<file path="src/rtl/accel_fifo.sv">
// accel_fifo: register-array FIFO between the router and one accelerator.
// Provides registered occupancy/status flags, a registered read port with a
// one-cycle valid pulse, and sticky overflow/underflow error flags.
module accel_fifo #(
    parameter int DATA_WIDTH = 128,
    parameter int DEPTH      = 16,
    parameter int ADDR_WIDTH = 4,
    parameter int AF_LEVEL   = 12
) (
    input  logic                  clk,
    input  logic                  reset,
    input  logic                  flush,
    input  logic                  put_req,
    input  logic [DATA_WIDTH-1:0] put_data,
    input  logic                  get_req,
    output logic [DATA_WIDTH-1:0] get_data,
    output logic                  get_valid,
    output logic                  full,
    output logic                  empty,
    output logic                  almost_full,
    output logic [ADDR_WIDTH:0]   count,
    output logic                  overflow,
    output logic                  underflow
);

    localparam logic [ADDR_WIDTH:0]   DEPTH_C = (ADDR_WIDTH+1)'(DEPTH);
    localparam logic [ADDR_WIDTH:0]   AF_C    = (ADDR_WIDTH+1)'(AF_LEVEL);
    localparam logic [ADDR_WIDTH:0]   CNT_ONE = (ADDR_WIDTH+1)'(1);
    localparam logic [ADDR_WIDTH-1:0] PTR_ONE = ADDR_WIDTH'(1);

    logic [DATA_WIDTH-1:0] mem_q [DEPTH];

    logic [ADDR_WIDTH-1:0] wp_q, wp_d;
    logic [ADDR_WIDTH-1:0] rp_q, rp_d;
    logic [ADDR_WIDTH:0]   count_q, count_d;
    logic                  full_q, full_d;
    logic                  empty_q, empty_d;
    logic                  af_q, af_d;
    logic [DATA_WIDTH-1:0] get_data_q, get_data_d;
    logic                  get_valid_q, get_valid_d;
    logic                  ovf_q, ovf_d;
    logic                  unf_q, unf_d;

    logic                  put_acc;
    logic                  get_acc;
    logic                  wr_en;

    // Acceptance is judged against the registered (pre-edge) full/empty flags.
    always_comb begin
        put_acc = put_req && !full_q;
        get_acc = get_req && !empty_q;
        wr_en   = put_acc && !flush;
    end

    // Next-state for pointers, occupancy, flags and the read port; flush wins.
    always_comb begin
        wp_d        = wp_q;
        rp_d        = rp_q;
        count_d     = count_q;
        get_data_d  = get_data_q;
        get_valid_d = 1'b0;
        ovf_d       = ovf_q;
        unf_d       = unf_q;
        if (flush) begin
            wp_d    = '0;
            rp_d    = '0;
            count_d = '0;
            ovf_d   = 1'b0;
            unf_d   = 1'b0;
        end else begin
            if (put_acc) begin
                wp_d = wp_q + PTR_ONE;
            end
            if (get_acc) begin
                rp_d        = rp_q + PTR_ONE;
                get_data_d  = mem_q[rp_q];
                get_valid_d = 1'b1;
            end
            case ({put_acc, get_acc})
                2'b10:   count_d = count_q + CNT_ONE;
                2'b01:   count_d = count_q - CNT_ONE;
                default: count_d = count_q;
            endcase
            if (put_req && full_q) begin
                ovf_d = 1'b1;
            end
            if (get_req && empty_q) begin
                unf_d = 1'b1;
            end
        end
        full_d  = (count_d == DEPTH_C);
        empty_d = (count_d == '0);
        af_d    = (count_d >= AF_C);
    end

    // Control/status state register with asynchronous reset.
    always_ff @(posedge clk or posedge reset) begin
        if (reset) begin
            wp_q        <= '0;
            rp_q        <= '0;
            count_q     <= '0;
            full_q      <= 1'b0;
            empty_q     <= 1'b1;
            af_q        <= 1'b0;
            get_data_q  <= '0;
            get_valid_q <= 1'b0;
            ovf_q       <= 1'b0;
            unf_q       <= 1'b0;
        end else begin
            wp_q        <= wp_d;
            rp_q        <= rp_d;
            count_q     <= count_d;
            full_q      <= full_d;
            empty_q     <= empty_d;
            af_q        <= af_d;
            get_data_q  <= get_data_d;
            get_valid_q <= get_valid_d;
            ovf_q       <= ovf_d;
            unf_q       <= unf_d;
        end
    end

    // Storage array; contents survive reset and flush, only pointers move.
    always_ff @(posedge clk) begin
        if (wr_en) begin
            mem_q[wp_q] <= put_data;
        end
    end

    assign get_data    = get_data_q;
    assign get_valid   = get_valid_q;
    assign full        = full_q;
    assign empty       = empty_q;
    assign almost_full = af_q;
    assign count       = count_q;
    assign overflow    = ovf_q;
    assign underflow   = unf_q;

endmodule

</file>
<file path="config.mk">
export PLATFORM = ihp-sg13g2
export DESIGN_NAME = accel_fifo
export DESIGN_NICKNAME = d
export VERILOG_FILES = /design/src/rtl/accel_fifo.sv
export SDC_FILE = /design/constraint.sdc
export NUM_CORES = 2
export LEC_CHECK = 0
export ABC_AREA = 1
export BUFFER_PORTS_ARGS = -buffer_cell sg13g2_buf_4
export CAP_MARGIN = 5
export CORE_AREA = 18 18 720 723
export CTS_CLUSTER_DIAMETER = 100
export DETAILED_ROUTE_END_ITERATION = 12
export DIE_AREA = 0 0 738 741
export PLACE_DENSITY = 0.63
export SLEW_MARGIN = 0
export SYNTH_ARGS = -nofsm -noshare
export SYNTH_HDL_FRONTEND = slang
export SYNTH_SLANG_ARGS = --single-unit
</file>
<file path="constraint.sdc">
create_clock -name clk -period 9.2 [get_ports clk]
set_input_delay 1.38 -clock clk [delete_from_list [all_inputs] [get_ports clk]]
set_output_delay 1.38 -clock clk [all_outputs]
set_load 0.005 [all_outputs]
</file>
Word level (Yosys, flattened, before mapping)
Memories as Yosys holds them, arrays and structs flattened. A register that Yosys moved wholly into a read port is not among the register bits.
Cells that the tools add are included.
{"block": "totals", "ramBits": 2048, "in_bits": 133, "reg_bits": 19, "memories": 1, "out_inout_bits": 139, "elab_cells": 47}
{"block": "classes", "bitwise_logic": 1, "eq_ne": 3, "magnitude_cmp": 1, "muxes": 14, "n_reduce_logical": 14, "add_sub_neg": 4}
{"memory": "mem_q", "words": 16, "width": 128, "read_ports": 1, "rd_clocked_by_memory_dff": 1, "wr": 1, "line": "31", "rtl": "logic [DATA_WIDTH-1:0] mem_q [DEPTH];"}
{"op": "$mux W4", "count": 4}
{"op": "$pmux W5 S2", "count": 1}
{"op": "$add A4 B1 Y4 const B", "count": 2}
{"op": "$mux W1", "count": 8}
{"op": "$reduce_bool A2 Y1", "count": 4}
{"op": "$add A5 B1 Y5 const B", "count": 1}
{"op": "$eq A5 B5 Y1 const B", "count": 1}
{"op": "$ge A5 B4 Y1 const B", "count": 1}
{"op": "$logic_and A1 B1 Y1", "count": 5}
{"op": "$logic_not A5 Y1", "count": 1}
{"op": "$mux W5", "count": 1}
{"op": "$sub A5 B1 Y5 const B", "count": 1}
{"op": "$logic_not A1 Y1", "count": 3}
{"op": "$eq A2 B1 Y1 const B", "count": 1}
{"op": "$eq A2 B2 Y1 const B", "count": 1}
{"op": "$reduce_and A2 Y1", "count": 1}
{"op": "$not A1 Y1", "count": 1}

Logic depth before layout (Yosys ltp)
{"block": "logic_depth", "ltp_word": 6, "mapped_depth": 15, "ltp_nobuf": 13}

Worst setup path before layout
No wires, ideal clock.
{"block": "synth_timing", "path_type": "in2reg", "startpoint": "in get_req", "endpoint": "reg full_q (netlist: full)", "path_stages": 12, "setup_time_ps": 118, "arrival_time_ps": 2177, "setup_slack_ps": 6905, "cell_sequence": "nand2_2 > buf_8 > inv_4 > nand2_2 > buf_8 > nand2_2 > a21oi_2 > nand4_1 > nand3_1 > nand3_1 > buf_8 > nor2_2"}
{"block": "synth_between", "elab_chain_cells": 5}
{"element": "start: declaration", "line": "15", "rtl": "input logic get_req,"}
{"element": "$logic_and A1 B1 Y1 (*)", "line": "51", "rtl": "get_acc = get_req && !empty_q;"}
{"element": "$eq A2 B1 Y1 or $eq A2 B2 Y1 (tied branches)", "line": "79", "rtl": "case ({put_acc, get_acc})"}
{"element": "$pmux W5 S2 (*)", "line": "79"}
{"element": "$mux W5 (*)", "line": "64", "rtl": "if (flush) begin"}
{"element": "$eq A5 B5 Y1 (*)", "line": "91", "rtl": "full_d = (count_d == DEPTH_C);"}
{"element": "named net full_d", "line": "36", "rtl": "logic full_q, full_d;"}
{"element": "end signal: assignment", "line": "113", "rtl": "full_q <= full_d;"}
{"element": "end: declaration", "line": "36"}
Mark *: on every way through the listed nets, which the timed path passes. The rest lies on a longest branch.
A chain may end at the register's enable or synchronous reset.

Final worst setup path
{"block": "layout_timing", "startpoint": "in put_req", "endpoint": "mem mem_q[4][60]"}
{"block": "layout_between", "elab_chain_cells": 4}
{"element": "start: declaration", "line": "13", "rtl": "input logic put_req,"}
{"element": "$logic_and A1 B1 Y1", "line": "50", "rtl": "put_acc = put_req && !full_q;"}
{"element": "$logic_and A1 B1 Y1", "line": "52", "rtl": "wr_en = put_acc && !flush;"}
{"element": "$mux W1", "line": "125", "rtl": "if (wr_en) begin"}
{"element": "$mux W1 (not written as such)", "line": "126", "rtl": "mem_q[wp_q] <= put_data;"}
{"element": "end: declaration", "line": "31"}
Every way passes these cells.

==> qor.txt <==
pin slew with the least headroom to its limit = 0.5668 ns
fmax = 287.4 MHz
max-fanout violation count = 1
CTS-repair resized insts = 0
min Tclk post-route = 3.479 ns
placed inst area = 0.2037 mm2
largest net degree at the start of global routing = 17
area of the multi-input gates = 0.06541 mm2
post-synthesis compound-gate area fraction = 0.1485
PD cells = 123.2 mW/mm2
Worst Hold Class = register to register
max incr delay on CP = 0.23 ns
Clock Tree Buf Depth = 4
Syn Std Cell Area = 0.1964 mm2
Worst Path Arrival = 3.79 ns
cell repeated most along the worst path = buf_1
final instance area = 0.2221 mm2
crit path cell chain = buf_4 > nand2_2 > nor2_2 > nand2_2 > inv_8 > nand3_1 > buf_1 > buf_1 > buf_1 > buf_1 > buf_1 > buf_1 > buf_1 > buf_1 > o21ai_1
filler instances = 29170
PortBufs = 271
post-synthesis mux area share = 0.0002772
Critical Path Start Type = input port
Worst-Skew Late Latency = 0.48 ns
Num CTS Buffers = 359
Ys Warns = 1
largest family of logic cells by synthesized area = simple AND/OR/NAND/NOR gates
Total GRT Usage = 0.09585
1st-iter DRT viols = 3758
Max FO, Critical Path = 8
final WL = 420200 um
std cell rows = 186
register area = 0.1075 mm2
Slew Viols, Final = 0
postcts setup bufs = 0
Finished Core Util = 0.4502
area delta synth->final = 13.13%
Final WS setup = 5.721 ns
Final Hold Vio Count = 0
initial antenna violation count = 1
core area = 0.4934 mm2
syn_area_per_cell = 18.04 um2
clock slew at reported path FFs = 0.02 ns
#FFs+latches synth = 2195
Ports = 272
n_taps = 0
RSZ-0062 raised after global routing = false
Diodes inserted = 0
maximum vdd ir drop = 4.587 mV
Detail Route Antenna Nets = 0
commonest register cell after synthesis = dfrbpq_1
Leakage = 18.19 uW
WP data required = 9.52 ns
post-synthesis sequential area ratio = 0.5476
CTS tree = built
via count = 81720
library cells used by synthesis = 33
post-route clock period utilization = 0.3782
Setup WS pre-CTS = 5.225 ns
CTS root buffer = buf_16
relative slew slack = 0.7739
Vias/cell = 5.801
vias in the first global route = 84410
H-tree depth = 6
Synth Instances = 10890
Final nets = 14170
wire length of the first global-routing pass = 624600 um
Hold-fix buffers, CTS = 0
Die Ht = 741 um
Die X = 738 um
Initial Utilization = 0.3980
drt first pass iters = 5
total congestion overflow = 0
drt wl/cell = 29.82 um
Remaining DRCs = 0
critical path class = input port to register
crit end category = register
failing checks = max-fanout violations
slowest CP cell = buf_1
status = complete, but fails checks
TritonCTS Sinks = 2195
dpl hpwl = 316300 um
Finish-stage setup viols = 0
Final Skew = 0.02187 ns
Placer Congestion = 0.4671
setup TNS = 0 ns
Simple-Gate Fraction of Synth Area = 0.1842
XOR/XNOR Fraction of Synth Area = 0.00007392
layout cell share with drive strength beyond 1 = 0.06963
Die ar. = 0.5469 mm2
Max-Cap Viols = 0
==> logic make-up (layout without fill, tap and decap cells) <==
family / after synthesis / in the layout
buffers and inverters: 1216 / 2370
other: 1 / 2048
and+or+nand+nor: 4381 / 4381
muxes: 3 / 3
AOI/OAI and AO/OA: 3090 / 3090
DFF: 2195 / 2195
xor gates and xnor gates: 1 / 1
==> stage by stage <==
stage | hold slack, ns | total power [uW] | cells
final | 0.2823 | 27380 | 14090
after CTS | 0.2851 | 27450 | 14090
after floorplan | 0.2640 | 16890 | 12930
after detailed placement | 0.2777 | 17960 | 13680
after global routing | 0.2918 | 28240 | 14090
after global placement | 0.2743 | 17920 | 13680
==> registers in the layout, indices dropped and copies added (netlist names) <==
register,cells
get_data,128
wp_q,4
empty,1
underflow,1
overflow,1
almost_full,1
rp_q,4
mem_q,2048
count,5
full,1
get_valid,1
==> area by class of cell <==
type                            count  share of cell area
Sequential cell                  2195              0.4841
Multi-Input combinational cell   7475              0.2945
Clock buffer                      407             0.08281
Timing Repair Buffer             1778             0.06695
Tie cell                         2048             0.06691
Inverter                          183            0.004737
Clock inverter                      2          0.00004901
==> where the power goes <==
part | switching, uW | total, uW | internal, uW
combinational | 1710 | 2950 | 1230
sequential | 451 | 14900 | 14500
clock | 3110 | 9530 | 6410
total | 5270 | 27400 | 22100
==> per-layer routing <==
layer | track usage | routed length (um) | part of all wire | vias up
Metal5 | 0 | 165 | 0.00039 | -
Metal3 | 0.1690 | 200400 | 0.48 | 1215
Metal4 | 0.001449 | 9876 | 0.024 | 10
Metal2 | 0.2169 | 209800 | 0.50 | 37710
Metal1 | - | - | - | 42780
==> final timing paths <==
kind	startpoint	end	slack, ns	cells past startpoint
setup reg to reg	rp_q[0]	get_data[92]	5.81	16
hold reg to reg	mem_q[13][38]	mem_q[13][38]	0.28	2
setup / recovery	put_req	mem_q[4][60]	5.72	15
min in group asynchronous	reset	get_data[55]	1.39	2
max in group asynchronous	reset	get_data[124]	6.21	7
hold / removal	mem_q[13][38]	mem_q[13][38]	0.28	2
==> placed cells by master (no fill, tap or decap), types with 8 or more instances in the layout <==
cell and n:
a21o_1 100, tiehi 2048, o21ai_1 2270, nor2_2 8
inv_1 172, buf_4 271, dfrbpq_1 2195, nor2_1 169
a21oi_1 446, a221oi_1 76, buf_16 404, a22oi_1 196
nor2b_1 19, buf_1 1506, nor3_1 19, nand2_1 2104
nand2b_1 790, nand3_1 980, nand2_2 277
==> cell usage after synthesis (all sizes together) (5+ instances only) <==
master  number  area share
a21o       100      0.0065
a22oi      196       0.011
o21ai     2270        0.10
inv        183      0.0054
dfrbpq    2195        0.55
nand2b     790       0.036
a21oi      448       0.021
a221oi      76      0.0056
buf       1033        0.11
nand3      980       0.045
and3         5     0.00032
nor2b       20     0.00094
nor3        20     0.00096
nor2       177      0.0067
nand2     2381       0.093
and2         6     0.00028
==> worst max-delay path: cells and delay by family <==
kind,cells,cell delay (ns)
AOI/OAI and AO/OA,1,0.13
buffers and inverters,10,1.67
and+or+nand+nor,4,0.59
Note: power is estimated with default switching activity, not from simulation.
